**config.mk**
```make
export PLATFORM = ihp-sg13g2
export DESIGN_NAME = adc_fifo_ctrl_flat
export DESIGN_NICKNAME = d
export VERILOG_FILES = /design/src/rtl/adc_fifo_ctrl_if.sv /design/src/rtl/adc_fifo_ctrl.sv /design/src/flat_wrapper.sv
export SDC_FILE = /design/constraint.sdc
export NUM_CORES = 1
export LEC_CHECK = 0
export BUFFER_PORTS_ARGS = -buffer_cell sg13g2_buf_2
export CORE_ASPECT_RATIO = 0.6
export CORE_MARGIN = 20
export CORE_UTILIZATION = 53
export CTS_CLUSTER_DIAMETER = 40
export DETAILED_ROUTE_END_ITERATION = 7
export PLACE_DENSITY_LB_ADDON = 0.1
export SYNTH_ARGS = -nofsm -noshare
export SYNTH_HDL_FRONTEND = slang
export SYNTH_SLANG_ARGS = --single-unit
```
**constraint.sdc**
```tcl
create_clock -name clk_i -period 4 [get_ports clk_i]
set_input_delay 0.8 -clock clk_i [delete_from_list [all_inputs] [get_ports clk_i]]
set_output_delay 0.8 -clock clk_i [all_outputs]
set_load 0.05 [all_outputs]
```
**src/rtl/adc_fifo_ctrl_if.sv**
```systemverilog
// rtl/adc_fifo_ctrl_if.sv - push/pop, status and LSRAM bundle for the ADC FIFO controller
//
// Purpose: groups every non-clock/reset signal of adc_fifo_ctrl so the
// controller, the sampling/readout logic and the LSRAM hook up through one port.
//
// Signal summary:
//   flush         user -> ctrl   synchronous clear of FIFO contents
//   wr_en, wdata  user -> ctrl   push request and data
//   rd_en         user -> ctrl   pop request
//   rdata         ctrl -> user   pop data (only meaningful with rd_valid)
//   rd_valid      ctrl -> user   rdata valid this cycle
//   full, empty, almost_full, almost_empty, count   occupancy status
//   overflow, underflow                             sticky error flags
//   ram_waddr, ram_wd, ram_wen                      LSRAM write port
//   ram_raddr, ram_ren                              LSRAM read port
//   ram_rd        ram  -> ctrl   LSRAM read data
//
// Modports:
//   slave  - the FIFO controller
//   master - the environment (sampling/readout logic and LSRAM)
interface adc_fifo_ctrl_if #(
  parameter int unsigned DEPTH_LOG2 = 10,
  parameter int unsigned DWIDTH     = 16
);
  logic                  flush;
  logic                  wr_en;
  logic [DWIDTH-1:0]     wdata;
  logic                  rd_en;
  logic [DWIDTH-1:0]     rdata;
  logic                  rd_valid;
  logic                  full;
  logic                  empty;
  logic                  almost_full;
  logic                  almost_empty;
  logic [DEPTH_LOG2:0]   count;
  logic                  overflow;
  logic                  underflow;
  logic [DEPTH_LOG2-1:0] ram_waddr;
  logic [DWIDTH-1:0]     ram_wd;
  logic                  ram_wen;
  logic [DEPTH_LOG2-1:0] ram_raddr;
  logic                  ram_ren;
  logic [DWIDTH-1:0]     ram_rd;

  modport slave (
    input  flush, wr_en, wdata, rd_en, ram_rd,
    output rdata, rd_valid, full, empty, almost_full, almost_empty, count,
           overflow, underflow, ram_waddr, ram_wd, ram_wen, ram_raddr, ram_ren
  );

  modport master (
    output flush, wr_en, wdata, rd_en, ram_rd,
    input  rdata, rd_valid, full, empty, almost_full, almost_empty, count,
           overflow, underflow, ram_waddr, ram_wd, ram_wen, ram_raddr, ram_ren
  );
endinterface

```
**src/rtl/adc_fifo_ctrl.sv**
```systemverilog
// rtl/adc_fifo_ctrl.sv - pointer/flag controller turning a 2-port LSRAM into a synchronous FIFO
//
// Purpose: keeps write/read pointers, occupancy count, full/empty/threshold
// flags and sticky overflow/underflow flags, and drives the LSRAM address and
// enable pins directly from the registered pointers. Read latency is one cycle.
//
// Ports:
//   clk_i    system clock, shared with the LSRAM
//   rst_n_i  asynchronous active-low reset, released synchronously upstream
//   fifo_if  adc_fifo_ctrl_if.slave - push/pop, status and LSRAM signals
module adc_fifo_ctrl #(
  parameter int unsigned DEPTH_LOG2    = 10,
  parameter int unsigned DWIDTH        = 16,
  parameter int unsigned AFULL_THRESH  = 1000,
  parameter int unsigned AEMPTY_THRESH = 8
) (
  input  logic            clk_i,
  input  logic            rst_n_i,
  adc_fifo_ctrl_if.slave  fifo_if
);

  localparam int unsigned PW = DEPTH_LOG2 + 1;
  localparam logic [PW-1:0] DEPTH_W  = PW'(2 ** DEPTH_LOG2);
  localparam logic [PW-1:0] AFULL_W  = PW'(AFULL_THRESH);
  localparam logic [PW-1:0] AEMPTY_W = PW'(AEMPTY_THRESH);
  localparam logic [PW-1:0] ONE_W    = PW'(1);

  // Pointers carry one extra wrap bit so full and empty are distinguishable.
  logic [PW-1:0] wptr_q, wptr_d;
  logic [PW-1:0] rptr_q, rptr_d;
  logic [PW-1:0] count_q, count_d;
  logic          full_q, full_d;
  logic          empty_q, empty_d;
  logic          afull_q, afull_d;
  logic          aempty_q, aempty_d;
  logic          ovf_q, ovf_d;
  logic          unf_q, unf_d;
  logic          rd_valid_q, rd_valid_d;

  logic          push_ok;
  logic          pop_ok;

  // Acceptance uses this cycle's registered flags, so a push while full is
  // refused even when a pop frees a slot in the same cycle (and vice versa).
  assign push_ok = fifo_if.wr_en & ~full_q  & ~fifo_if.flush;
  assign pop_ok  = fifo_if.rd_en & ~empty_q & ~fifo_if.flush;

  // LSRAM samples these on the same clock edge that advances the pointers.
  assign fifo_if.ram_waddr = wptr_q[DEPTH_LOG2-1:0];
  assign fifo_if.ram_wd    = fifo_if.wdata;
  assign fifo_if.ram_wen   = push_ok;
  assign fifo_if.ram_raddr = rptr_q[DEPTH_LOG2-1:0];
  assign fifo_if.ram_ren   = pop_ok;

  assign fifo_if.rdata        = fifo_if.ram_rd;
  assign fifo_if.rd_valid     = rd_valid_q;
  assign fifo_if.full         = full_q;
  assign fifo_if.empty        = empty_q;
  assign fifo_if.almost_full  = afull_q;
  assign fifo_if.almost_empty = aempty_q;
  assign fifo_if.count        = count_q;
  assign fifo_if.overflow     = ovf_q;
  assign fifo_if.underflow    = unf_q;

  always_comb begin
    wptr_d     = wptr_q;
    rptr_d     = rptr_q;
    count_d    = count_q;
    ovf_d      = ovf_q;
    unf_d      = unf_q;
    rd_valid_d = pop_ok;

    if (fifo_if.flush) begin
      wptr_d  = '0;
      rptr_d  = '0;
      count_d = '0;
      ovf_d   = 1'b0;
      unf_d   = 1'b0;
    end else begin
      if (push_ok) begin
        wptr_d = wptr_q + ONE_W;
      end
      if (pop_ok) begin
        rptr_d = rptr_q + ONE_W;
      end
      unique case ({push_ok, pop_ok})
        2'b10:   count_d = count_q + ONE_W;
        2'b01:   count_d = count_q - ONE_W;
        default: count_d = count_q;
      endcase
      if (fifo_if.wr_en && full_q) begin
        ovf_d = 1'b1;
      end
      if (fifo_if.rd_en && empty_q) begin
        unf_d = 1'b1;
      end
    end

    // Flags follow the next count so they line up with the count register.
    full_d   = (count_d == DEPTH_W);
    empty_d  = (count_d == '0);
    afull_d  = (count_d >= AFULL_W);
    aempty_d = (count_d <= AEMPTY_W);
  end

  always_ff @(posedge clk_i or negedge rst_n_i) begin
    if (!rst_n_i) begin
      wptr_q     <= '0;
      rptr_q     <= '0;
      count_q    <= '0;
      full_q     <= 1'b0;
      empty_q    <= 1'b1;
      afull_q    <= 1'b0;
      aempty_q   <= 1'b1;
      ovf_q      <= 1'b0;
      unf_q      <= 1'b0;
      rd_valid_q <= 1'b0;
    end else begin
      wptr_q     <= wptr_d;
      rptr_q     <= rptr_d;
      count_q    <= count_d;
      full_q     <= full_d;
      empty_q    <= empty_d;
      afull_q    <= afull_d;
      aempty_q   <= aempty_d;
      ovf_q      <= ovf_d;
      unf_q      <= unf_d;
      rd_valid_q <= rd_valid_d;
    end
  end

endmodule

```
**src/flat_wrapper.sv**
```systemverilog
// flat-port wrapper written by rule: the top's interface ports become plain ports
module adc_fifo_ctrl_flat 
#(
  parameter int unsigned DEPTH_LOG2    = 10,
  parameter int unsigned DWIDTH        = 16,
  parameter int unsigned AFULL_THRESH  = 1000,
  parameter int unsigned AEMPTY_THRESH = 8
)
  (clk_i, rst_n_i, fifo_if_flush, fifo_if_wr_en, fifo_if_wdata, fifo_if_rd_en, fifo_if_ram_rd, fifo_if_rdata, fifo_if_rd_valid, fifo_if_full, fifo_if_empty, fifo_if_almost_full, fifo_if_almost_empty, fifo_if_count, fifo_if_overflow, fifo_if_underflow, fifo_if_ram_waddr, fifo_if_ram_wd, fifo_if_ram_wen, fifo_if_ram_raddr, fifo_if_ram_ren);
  adc_fifo_ctrl_if #(.DEPTH_LOG2(DEPTH_LOG2), .DWIDTH(DWIDTH)) fifo_if_i ();
  input  logic clk_i;
  input  logic rst_n_i;
  input wire logic [$bits(fifo_if_i.flush)-1:0] fifo_if_flush;
  input wire logic [$bits(fifo_if_i.wr_en)-1:0] fifo_if_wr_en;
  input wire logic [$bits(fifo_if_i.wdata)-1:0] fifo_if_wdata;
  input wire logic [$bits(fifo_if_i.rd_en)-1:0] fifo_if_rd_en;
  input wire logic [$bits(fifo_if_i.ram_rd)-1:0] fifo_if_ram_rd;
  output wire logic [$bits(fifo_if_i.rdata)-1:0] fifo_if_rdata;
  output wire logic [$bits(fifo_if_i.rd_valid)-1:0] fifo_if_rd_valid;
  output wire logic [$bits(fifo_if_i.full)-1:0] fifo_if_full;
  output wire logic [$bits(fifo_if_i.empty)-1:0] fifo_if_empty;
  output wire logic [$bits(fifo_if_i.almost_full)-1:0] fifo_if_almost_full;
  output wire logic [$bits(fifo_if_i.almost_empty)-1:0] fifo_if_almost_empty;
  output wire logic [$bits(fifo_if_i.count)-1:0] fifo_if_count;
  output wire logic [$bits(fifo_if_i.overflow)-1:0] fifo_if_overflow;
  output wire logic [$bits(fifo_if_i.underflow)-1:0] fifo_if_underflow;
  output wire logic [$bits(fifo_if_i.ram_waddr)-1:0] fifo_if_ram_waddr;
  output wire logic [$bits(fifo_if_i.ram_wd)-1:0] fifo_if_ram_wd;
  output wire logic [$bits(fifo_if_i.ram_wen)-1:0] fifo_if_ram_wen;
  output wire logic [$bits(fifo_if_i.ram_raddr)-1:0] fifo_if_ram_raddr;
  output wire logic [$bits(fifo_if_i.ram_ren)-1:0] fifo_if_ram_ren;
  assign fifo_if_i.flush = fifo_if_flush;
  assign fifo_if_i.wr_en = fifo_if_wr_en;
  assign fifo_if_i.wdata = fifo_if_wdata;
  assign fifo_if_i.rd_en = fifo_if_rd_en;
  assign fifo_if_i.ram_rd = fifo_if_ram_rd;
  assign fifo_if_rdata = fifo_if_i.rdata;
  assign fifo_if_rd_valid = fifo_if_i.rd_valid;
  assign fifo_if_full = fifo_if_i.full;
  assign fifo_if_empty = fifo_if_i.empty;
  assign fifo_if_almost_full = fifo_if_i.almost_full;
  assign fifo_if_almost_empty = fifo_if_i.almost_empty;
  assign fifo_if_count = fifo_if_i.count;
  assign fifo_if_overflow = fifo_if_i.overflow;
  assign fifo_if_underflow = fifo_if_i.underflow;
  assign fifo_if_ram_waddr = fifo_if_i.ram_waddr;
  assign fifo_if_ram_wd = fifo_if_i.ram_wd;
  assign fifo_if_ram_wen = fifo_if_i.ram_wen;
  assign fifo_if_ram_raddr = fifo_if_i.ram_raddr;
  assign fifo_if_ram_ren = fifo_if_i.ram_ren;
  adc_fifo_ctrl #(.DEPTH_LOG2(DEPTH_LOG2), .DWIDTH(DWIDTH), .AFULL_THRESH(AFULL_THRESH), .AEMPTY_THRESH(AEMPTY_THRESH)) u_core (.clk_i(clk_i), .rst_n_i(rst_n_i), .fifo_if(fifo_if_i));
endmodule
```
==> results of run 1 <==
==> logic make-up (layout without fill, tap and decap cells) <==
logic type,Yosys count,in the layout,synth area share (%)
and+or+nand+nor,111,111,25.5
buffers and inverters,48,79,9.82
DFF,38,38,47.1
xor gates and xnor gates,31,31,11.4
AOI/OAI and AO/OA,22,22,5.32
muxes,2,2,0.917
==> cell usage after synthesis (8+ instances only) <==
master     n
xor2_1    16
nand3_1    9
o21ai_1   10
nor2_1    39
xnor2_1   15
nand2_1   15
dfrbpq_1  38
buf_1     35
inv_1      8
and2_1    15
==> per-stage QoR <==
step / setup slack (ns) / total power, mW / utilization, %
after floorplan: 1.83 / 0.841 / -
after global placement: 1.75 / 0.878 / 61.3
after detailed placement: 1.75 / 0.879 / 61.3
after CTS: 1.75 / 1.05 / 63.4
after global routing: 1.69 / 1.09 / 63.4
final: 1.74 / 1.05 / 63.4
==> state kept, by name, indices dropped and copies added (netlist names) <==
name,count
u_core.fifo_if.underflow,1
u_core.fifo_if.rd_valid,1
u_core.fifo_if.empty,1
u_core.fifo_if.count,11
u_core.fifo_if.full,1
u_core.wptr_q,10
u_core.fifo_if.almost_full,1
u_core.fifo_if.overflow,1
u_core.fifo_if.almost_empty,1
u_core.rptr_q,10
==> worst min path at each step <==
| stage | from | end | slack (ns) |
|---|---|---|---|
| 4_1_cts | u_core.fifo_if.underflow$_DFFE_PN0P_ | u_core.fifo_if.underflow$_DFFE_PN0P_ | 0.29 |
| 5_1_grt | u_core.fifo_if.overflow$_DFFE_PN0P_ | u_core.fifo_if.overflow$_DFFE_PN0P_ | 0.30 |
| 3_5_place_dp | u_core.fifo_if.underflow$_DFFE_PN0P_ | u_core.fifo_if.underflow$_DFFE_PN0P_ | 0.28 |
| 3_3_place_gp | u_core.fifo_if.underflow$_DFFE_PN0P_ | u_core.fifo_if.underflow$_DFFE_PN0P_ | 0.28 |
| 6_report | u_core.fifo_if.underflow$_DFFE_PN0P_ | u_core.fifo_if.underflow$_DFFE_PN0P_ | 0.29 |
| 2_1_floorplan | u_core.fifo_if.overflow$_DFFE_PN0P_ | u_core.fifo_if.overflow$_DFFE_PN0P_ | 0.41 |
==> worst max-delay path: stages <==
cell,delay [ns]
buf_2,0.10
buf_1,0.16
buf_1,0.19
nor2_1,0.07
buf_2,0.14
==> cell usage in the layout (no fill, tap or decap), drive strengths merged, types with 4 or more instances in the layout <==
cell type  instances
nand4              6
nor4               6
nor3               6
o21ai             10
nand2             15
and2              15
xor2              16
xnor2             15
a21oi              6
a22oi              6
nand3              9
inv               10
and4               5
or2                4
buf               69
nor2              39
dfrbpq            38
==> report_power, final <==
part           switching (mW)  internal [mW]
registers              0.0284          0.571
logic                   0.185         0.0919
clock network          0.0865         0.0839
total                   0.300          0.746
==> cell type report <==
cell class	count	area [µm²]	share of cell area, %
clock inverters	2	10.9	0.255
multi-input cells	166	1710	40.0
clock buffers	9	131	3.06
repair buffers	60	515	12.1
flip-flops and latches	38	1860	43.6
inverters	8	43.5	1.02
==> routing by layer <==
metal / part of all wire, % / wire (µm)
Metal3: 53 / 4000
Metal5: 0.85 / 64
Metal4: 1.3 / 99
Metal2: 44 / 3320
==> results.py, run 1 <==
metrics = {
    "layout": {
        "final_cells": 283,
        "fillCellCount": 357,
        "drive_above_1_share_pct": 20.8,
        "area_growth_pct": 7.89,
        "nNetsFinal": 320,
        "final_area_um2": 4270,
        "antenna_cells": 0,
    },
    "sta": {
        "tns_ns": 0,
        "fin_crit_ns": 2.26,
        "drv_fanout": 0,
        "fmax_mhz": 443,
        "drv_slew": 0,
        "hold_slack_ns": 0.289,
        "rsz0062_at_grt": "false",
        "setup_viol": 0,
        "clock_skew_ns": 0.00686,
        "timing.final.crit_share_pct": 56.5,
        "worstMarginPinSlew_ns": 0.253,
        "hold_viol": 0,
        "slew_headroom_pct": 89.9,
    },
    "job": {
        "maxCapViolCount": 0,
    },
    "detailed_routing": {
        "drt_iter0_drc": 92,
        "ant_nets": 0,
        "route.vias.total": 1718,
        "via_per_inst": 6.07,
        "dr.pass1.iters": 4,
        "drc": 0,
        "totalWireLength_mm": 7.49,
        "wl_per_cell_um": 26.5,
    },
    "die": {
        "dieArea_um2": 16200,
        "start_util_pct": 58.7,
        "tap_cells": 0,
        "die_x_um": 152,
        "core-area_um2": 6740,
        "fp.dieH_um": 107,
        "num_rows": 16,
        "io_pins": 109,
    },
    "setup_path": {
        "crit_type": "input port to primary output",
        "end_kind": "primary output",
        "r2r_setup_slack_ns": 2.30,
        "cp_max_fo": 8,
        "critPathLaunch": "fifo_if_flush",
        "rr_worst_depth": 8,
        "worstReg2RegStart": "u_core.fifo_if.count[0]$_DFF_PN0_",
        "start_kind": "input port",
        "crit_path_end": "fifo_if_ram_wen",
        "r2r_end": "u_core.fifo_if.almost_empty$_DFF_PN1_",
        "cp.arrival_ns": 1.46,
        "crit_required_ns": 3.20,
    },
    "clock_tree": {
        "htree_num_levels": 3,
        "root_buffer": "buf_4",
        "clockBufferDepth": 2,
        "cts_setup_buffers": 0,
        "cts_hold_buffers": 0,
        "tritoncts": "done",
        "numCtsBuffers": 9,
        "cts.sinks": 38,
        "clkTransAtPathRegs_ns": 0.04,
        "ctsResizeCount": 0,
        "insertion_delay_ns": 0.23,
    },
    "logic_synthesis": {
        "ys_ff_latch": 38,
        "synth_seq_area_share_pct": 47.1,
        "synthFlopType": "dfrbpq_1",
        "synth_area_um2": 3960,
        "synth_cells": 252,
        "ys_types": 26,
        "syn_area_per_cell_um2": 15.7,
        "yosysWarnings": 1,
        "yosysTopAreaCell": "dfrbpq_1",
        "synth_top_area_share_pct": 47.1,
        "synth_top_cells_by_area": "dfrbpq_1 47%, nor2_1 7.2%, buf_1 6.4%",
        "syn_nets": 289,
    },
    "global_routing": {
        "busiest_layer": "Metal2",
        "metal3_usage_pct": 12.0,
        "grt_overflow": 0,
        "metal4_usage_pct": 0.209,
        "grt_max_degree": 9,
        "grt_antenna_before_repair": 0,
        "grt_pass1_vias": 1819,
        "grt_usage_pct": 6.52,
        "grt_util_metal2_pct": 14.0,
        "grt_pass1_wl_mm": 11.7,
    },
    "place": {
        "place_inst": 272,
        "port_buffers": 44,
        "post_dp_cell_area_um2": 4130,
        "hpwl_mm": 5.94,
        "place_congestion": 0.524,
    },
    "power_and_ir_drop": {
        "power.density_nw_per_um2": 245,
        "ir_drop_mv": 2.83,
        "leakage_nw": 173,
    },
    "min_path": {
        "holdPathStages": 2,
        "hp-class": "flip-flop to flip-flop",
    },
    "outcome": {
        "outcome": "finished, final reports clean",
    },
}
Note: power is estimated with default switching activity, not from simulation.
==> run 2: changes to the inputs <==
CORE_UTILIZATION = 44   (was 53)
clock period = 1.9 ns   (was 4 ns; I/O delays follow)
==> run 2 against run 1 <==
Compared with the run above:
- largest cell class unchanged
- largest power group unchanged
- global-route usage shrank 0.38 points
- clock-buffer cell count stayed put
- worst hold slack gained 0.0024 ns
- wire length is 4.2% higher
- clock power rose by 110%
==> results.py, run 2 (same netlist as run 1, synthesis figures left out) <==
metrics = {
    "outcome": {
        "outcome": "finished, final reports clean",
    },
    "clock_tree": {
        "tritoncts": "done",
        "cts_setup_buffers": 0,
        "htree_num_levels": 3,
        "insertion_delay_ns": 0.24,
        "clkTransAtPathRegs_ns": 0.05,
        "cts_hold_buffers": 0,
        "clockBufferDepth": 2,
        "root_buffer": "buf_4",
        "ctsResizeCount": 0,
        "numCtsBuffers": 9,
        "cts.sinks": 38,
    },
    "layout": {
        "final_cell_mix": "45 x buf_2, 39 x nor2_1, 38 x dfrbpq_1, 20 x buf_1, 16 x xor2_1",
        "nNetsFinal": 325,
        "antenna_cells": 0,
        "drive_above_1_share_pct": 20.8,
        "final_area_um2": 4310,
        "final_common_cell": "buf_2",
        "fillCellCount": 505,
        "area_growth_pct": 8.85,
        "largest_register_ff_count": 11,
    },
    "power_and_ir_drop": {
        "leakage_nw": 262,
        "p_clk_share_pct": 16.4,
        "power_switching_uw": 644,
        "power_frac_comb_pct": 26.4,
        "seqPwrFrac_pct": 57.2,
        "power.density_nw_per_um2": 515,
        "switching_share_pct": 29.0,
        "ir_drop_mv": 5.00,
        "p_int_mw": 1.57,
    },
    "die": {
        "fp.dieH_um": 113,
        "start_util_pct": 47.7,
        "die_x_um": 162,
        "io_pins": 109,
        "dieArea_um2": 18400,
        "tap_cells": 0,
        "num_rows": 18,
        "core-area_um2": 8300,
    },
    "sta": {
        "worstMarginPinSlew_ns": 0.314,
        "setup_viol": 0,
        "tns_ns": 0,
        "clock_skew_ns": 0.00857,
        "timing.final.crit_share_pct": 82.4,
        "hold_viol": 0,
        "drv_slew": 0,
        "fmax_mhz": 639,
        "rsz0062_at_grt": "false",
        "hold_slack_ns": 0.291,
        "slew_headroom_pct": 87.5,
        "fin_crit_ns": 1.56,
        "drv_fanout": 0,
    },
    "setup_path": {
        "path_cells": "nor3_1, a21oi_1, nor3_1, a22oi_1, xor2_1, and4_1, o21ai_1",
        "critPathLaunch": "u_core.fifo_if.count[0]$_DFF_PN0_",
        "cp.depth": 7,
        "r2r_setup_slack_ns": 0.34,
        "end_kind": "flip-flop",
        "crit_required_ns": 2.01,
        "cpMostUsedCell": "nor3_1",
        "crit_type": "flip-flop to flip-flop",
        "cp.arrival_ns": 1.68,
        "cpMaxStageDelayCell": "nor3_1",
        "worstReg2RegStart": "u_core.fifo_if.count[0]$_DFF_PN0_",
        "cp_max_fo": 6,
        "crit_buf_inv": 0,
        "start_kind": "flip-flop",
        "rr_worst_depth": 7,
        "crit_family": "simple AND/OR/NAND/NOR gates",
        "crit_path_end": "u_core.fifo_if.empty$_DFF_PN1_",
        "r2r_end": "u_core.fifo_if.empty$_DFF_PN1_",
        "critPathMaxStageDelay_ns": 0.28,
    },
    "min_path": {
        "hp-class": "flip-flop to flip-flop",
        "hp-start": "u_core.fifo_if.overflow$_DFFE_PN0P_",
    },
    "job": {
        "maxCapViolCount": 0,
    },
    "detailed_routing": {
        "drc": 0,
        "route.vias.total": 1724,
        "totalWireLength_mm": 7.80,
        "wl_metal2_mm": 3.30,
        "via_per_inst": 5.99,
        "wl_metal4_um": 64,
        "drt_iter0_drc": 140,
        "dr.pass1.iters": 4,
        "wl_per_cell_um": 27.1,
        "ant_nets": 0,
        "dr_wl_metal3_mm": 4.43,
    },
    "global_routing": {
        "grt_pass1_wl_mm": 12.1,
        "grt_max_degree": 9,
        "grt_overflow": 0,
        "grt_pass1_vias": 1892,
        "grt_antenna_before_repair": 0,
        "grt_usage_pct": 6.14,
    },
    "place": {
        "port_buffers": 44,
        "hpwl_mm": 6.08,
        "place_congestion": 0.496,
        "post_dp_cell_area_um2": 4160,
    },
}
-- run 2: metal layers --
metal | vias to the layer above | track usage [%] | part of all wire [%]
Metal1 | 908 | - | -
Metal2 | 789 | 12.1 | 42
Metal3 | 27 | 12.2 | 57
Metal4 | 0 | 0.180 | 0.82
Metal5 | - | 0 | 0
-- run 2: layout make-up --
class                   count  area (µm²)  share of cell area (%)
clock inverters             2        10.9                   0.253
inverters                   8        43.5                    1.01
repair buffers             65         553                    12.9
multi-input cells         166        1710                    39.6
flip-flops and latches     38        1860                    43.2
clock buffers               9         131                    3.03
-- run 2: power by group through the flow --
stage | Combinational, mW | Clock [mW] | Sequential, mW
2_1_floorplan | 0.394 | 0 | 1.38
3_3_place_gp | 0.583 | 0 | 1.28
3_5_place_dp | 0.583 | 0 | 1.28
4_1_cts | 0.586 | 0.372 | 1.27
5_1_grt | 0.634 | 0.406 | 1.28
6_report | 0.586 | 0.364 | 1.27
-- run 2: tightest hold or removal path, stage by stage, from the launching register on --
cell	delay (ns)
dfrbpq_1	0.18
a21oi_1	0.05
nor2_1	0.03
-- run 2: worst min-delay path by stage --
| stage | cells past startpoint | slack [ns] | end |
|---|---|---|---|
| 2_1_floorplan | 2 | 0.41 | u_core.fifo_if.overflow$_DFFE_PN0P_ |
| 3_3_place_gp | 2 | 0.27 | u_core.fifo_if.overflow$_DFFE_PN0P_ |
| 3_5_place_dp | 2 | 0.28 | u_core.fifo_if.underflow$_DFFE_PN0P_ |
| 4_1_cts | 2 | 0.29 | u_core.fifo_if.underflow$_DFFE_PN0P_ |
| 5_1_grt | 2 | 0.30 | u_core.fifo_if.underflow$_DFFE_PN0P_ |
| 6_report | 2 | 0.29 | u_core.fifo_if.overflow$_DFFE_PN0P_ |
-- run 2: through the flow --
stage | power [mW] | setup WS, ns | utilization (%) | instances
floorplan | 1.77 | 0.396 | - | 252
global placement | 1.86 | 0.217 | 50.2 | 277
detailed placement | 1.86 | 0.188 | 50.2 | 277
CTS | 2.22 | 0.374 | 51.9 | 288
global route | 2.32 | 0.223 | 51.9 | 288
finish | 2.22 | 0.335 | 51.9 | 288
==> run 3: changes to the inputs <==
clock period = 1.41 ns   (was 1.9 ns; I/O delays follow)
==> run 3 against run 2 <==
Compared with the run above:
- sequential power up 34%
- worst hold slack worse by 0.032 ns
- critical endpoint is now u_core.fifo_if.almost_empty$_DFF_PN1_
- combinational power rose by 74%
==> results.py, run 3 (same netlist as run 1, synthesis figures left out) <==
metrics = {
    "outcome": {
        "outcome": "finished, final reports clean",
    },
    "die": {
        "core-area_um2": 8300,
        "fp.dieH_um": 113,
        "die_x_um": 162,
        "dieArea_um2": 18400,
        "num_rows": 18,
        "start_util_pct": 47.7,
        "io_pins": 109,
        "tap_cells": 0,
    },
    "min_path": {
        "hp-class": "input port to flip-flop",
        "hp-start": "fifo_if_wr_en",
    },
    "layout": {
        "largest_register_ff_count": 11,
        "final_area_um2": 4920,
        "drive_above_1_share_pct": 25.1,
        "multiInputGateArea_um2": 1760,
        "antenna_cells": 0,
        "nNetsFinal": 392,
        "area_growth_pct": 24.4,
        "final_common_cell": "buf_1",
        "fillCellCount": 478,
        "final_cell_mix": "79 x buf_1, 54 x buf_2, 36 x nor2_1, 31 x dfrbpq_1, 16 x xor2_1",
        "seqCellArea_um2": 1870,
        "final_cells": 358,
    },
    "setup_path": {
        "cpMaxStageDelayCell": "dfrbpq_2",
        "crit_family": "simple AND/OR/NAND/NOR gates",
        "cpMostUsedCell": "and4_1",
        "critPathLaunch": "u_core.fifo_if.count[0]$_DFF_PN0_",
        "path_cells": "and4_1, and2_2, a22oi_1, xnor2_1, nor4_2, and4_1, o21ai_1",
        "start_kind": "flip-flop",
        "crit_buf_inv": 0,
        "worstReg2RegStart": "u_core.fifo_if.count[0]$_DFF_PN0_",
        "crit_required_ns": 1.51,
        "cp_max_fo": 4,
        "crit_type": "flip-flop to flip-flop",
        "cp.arrival_ns": 1.49,
        "critPathMaxStageDelay_ns": 0.22,
        "end_kind": "flip-flop",
    },
    "power_and_ir_drop": {
        "power.density_nw_per_um2": 659,
        "leakage_nw": 232,
        "ir_drop_mv": 10.5,
    },
    "sta": {
        "rsz0062_at_grt": "true",
        "hold_viol": 0,
        "setup_viol": 0,
        "worstMarginPinSlew_ns": 0.260,
        "clock_skew_ns": 0.00905,
        "drv_slew": 0,
        "drv_fanout": 0,
        "slew_headroom_pct": 89.6,
        "fin_crit_ns": 1.40,
        "fmax_mhz": 716,
        "timing.final.crit_share_pct": 99.1,
    },
    "clock_tree": {
        "clockBufferDepth": 2,
        "numCtsBuffers": 9,
        "clkTransAtPathRegs_ns": 0.05,
        "cts.sinks": 38,
        "tritoncts": "done",
        "insertion_delay_ns": 0.22,
        "htree_num_levels": 3,
        "cts_hold_buffers": 0,
        "root_buffer": "buf_4",
    },
    "place": {
        "hpwl_mm": 6.70,
        "place_congestion": 0.514,
        "port_buffers": 44,
        "place_inst": 330,
        "post_dp_cell_area_um2": 4580,
    },
    "global_routing": {
        "grt_usage_pct": 6.33,
        "grt_max_degree": 9,
        "grt_pass1_wl_mm": 12.9,
        "grt_overflow": 0,
        "grt_antenna_before_repair": 0,
        "grt_pass1_vias": 2064,
    },
    "detailed_routing": {
        "via_per_inst": 5.51,
        "wl_metal4_um": 144,
        "totalWireLength_mm": 8.65,
        "top_layer": "Metal5",
        "dr.pass1.iters": 4,
        "wl_metal2_mm": 4.01,
        "drt_iter0_drc": 122,
        "dr_wl_metal3_mm": 4.49,
        "wl_per_cell_um": 24.2,
        "route.vias.total": 1973,
        "drc": 0,
        "ant_nets": 0,
    },
    "job": {
        "maxCapViolCount": 0,
    },
}
## run 3: changes by cell type in the layout (fill, tap and decap cells not counted), moves of 3 or more
cell / delta
nor2_2: +3
buf_1: +59
nand2_2: +3
buf_2: +9
dfrbpq_1: -7
nor2_1: -3
dfrbpq_2: +7
nand2_1: -3
## run 3: cell type report
class                   count  share of cell area, %
flip-flops and latches     38                   38.1
inverters                   8                  0.885
multi-input cells         166                   35.8
clock buffers              12                   3.10
repair buffers            132                   21.9
clock inverters             2                  0.221
## run 3: timing repair
item                       in CTS  in global routing
setup buffers                   1                 13
setup endpoints to repair       2                  5
pin swaps                       1                 14
gates resized for setup         1                 16
## run 3: layer usage
layer	up-vias	GRT usage (%)
Metal5	-	0
Metal2	873	12.9
Metal1	1045	-
Metal4	2	0.334
Metal3	53	12.1
## run 3: path summary, 6_finish.rpt
| check | cells after the start | end | slack (ns) |
|---|---|---|---|
| hold / removal | 3 | u_core.fifo_if.overflow$_DFFE_PN0P_ | 0.26 |
| hold reg to reg | 2 | u_core.fifo_if.underflow$_DFFE_PN0P_ | 0.29 |
| max in group asynchronous | 2 | u_core.fifo_if.almost_empty$_DFF_PN1_ | 0.79 |
| setup reg to reg | 7 | u_core.fifo_if.almost_empty$_DFF_PN1_ | 0.01 |
| min in group asynchronous | 1 | u_core.fifo_if.count[7]$_DFF_PN0_ | 0.28 |
| setup / recovery | 7 | u_core.fifo_if.almost_empty$_DFF_PN1_ | 0.01 |
## run 3: metrics by stage
step | util [%] | setup slack, ns | hold WS [ns] | setup TNS, ns | power, mW
2_1_floorplan | - | 0.0154 | 0.379 | 0 | 2.39
3_3_place_gp | 55.2 | -0.115 | 0.272 | -0.384 | 2.65
3_5_place_dp | 55.2 | -0.150 | 0.274 | -0.595 | 2.65
4_1_cts | 57.2 | 0.0102 | 0.242 | 0 | 3.17
5_1_grt | 59.3 | -0.0506 | 0.271 | -0.177 | 3.38
6_report | 59.3 | 0.0130 | 0.259 | 0 | 3.25
## run 3: report_power, final
part	total (mW)	switching (mW)	internal [mW]
clock	0.518	0.255	0.262
combinational	1.02	0.615	0.408
sequential	1.70	0.0762	1.63
total	3.25	0.947	2.30
## run 3: worst reg2reg max path, delay by kind of cell (launching register included)
family           cells  stage delay (ns)
AO/OA/AOI/OAI        2             0.17
flip-flops           1             0.22
AND/OR/NAND/NOR      4             0.71
XOR/XNOR             1             0.16
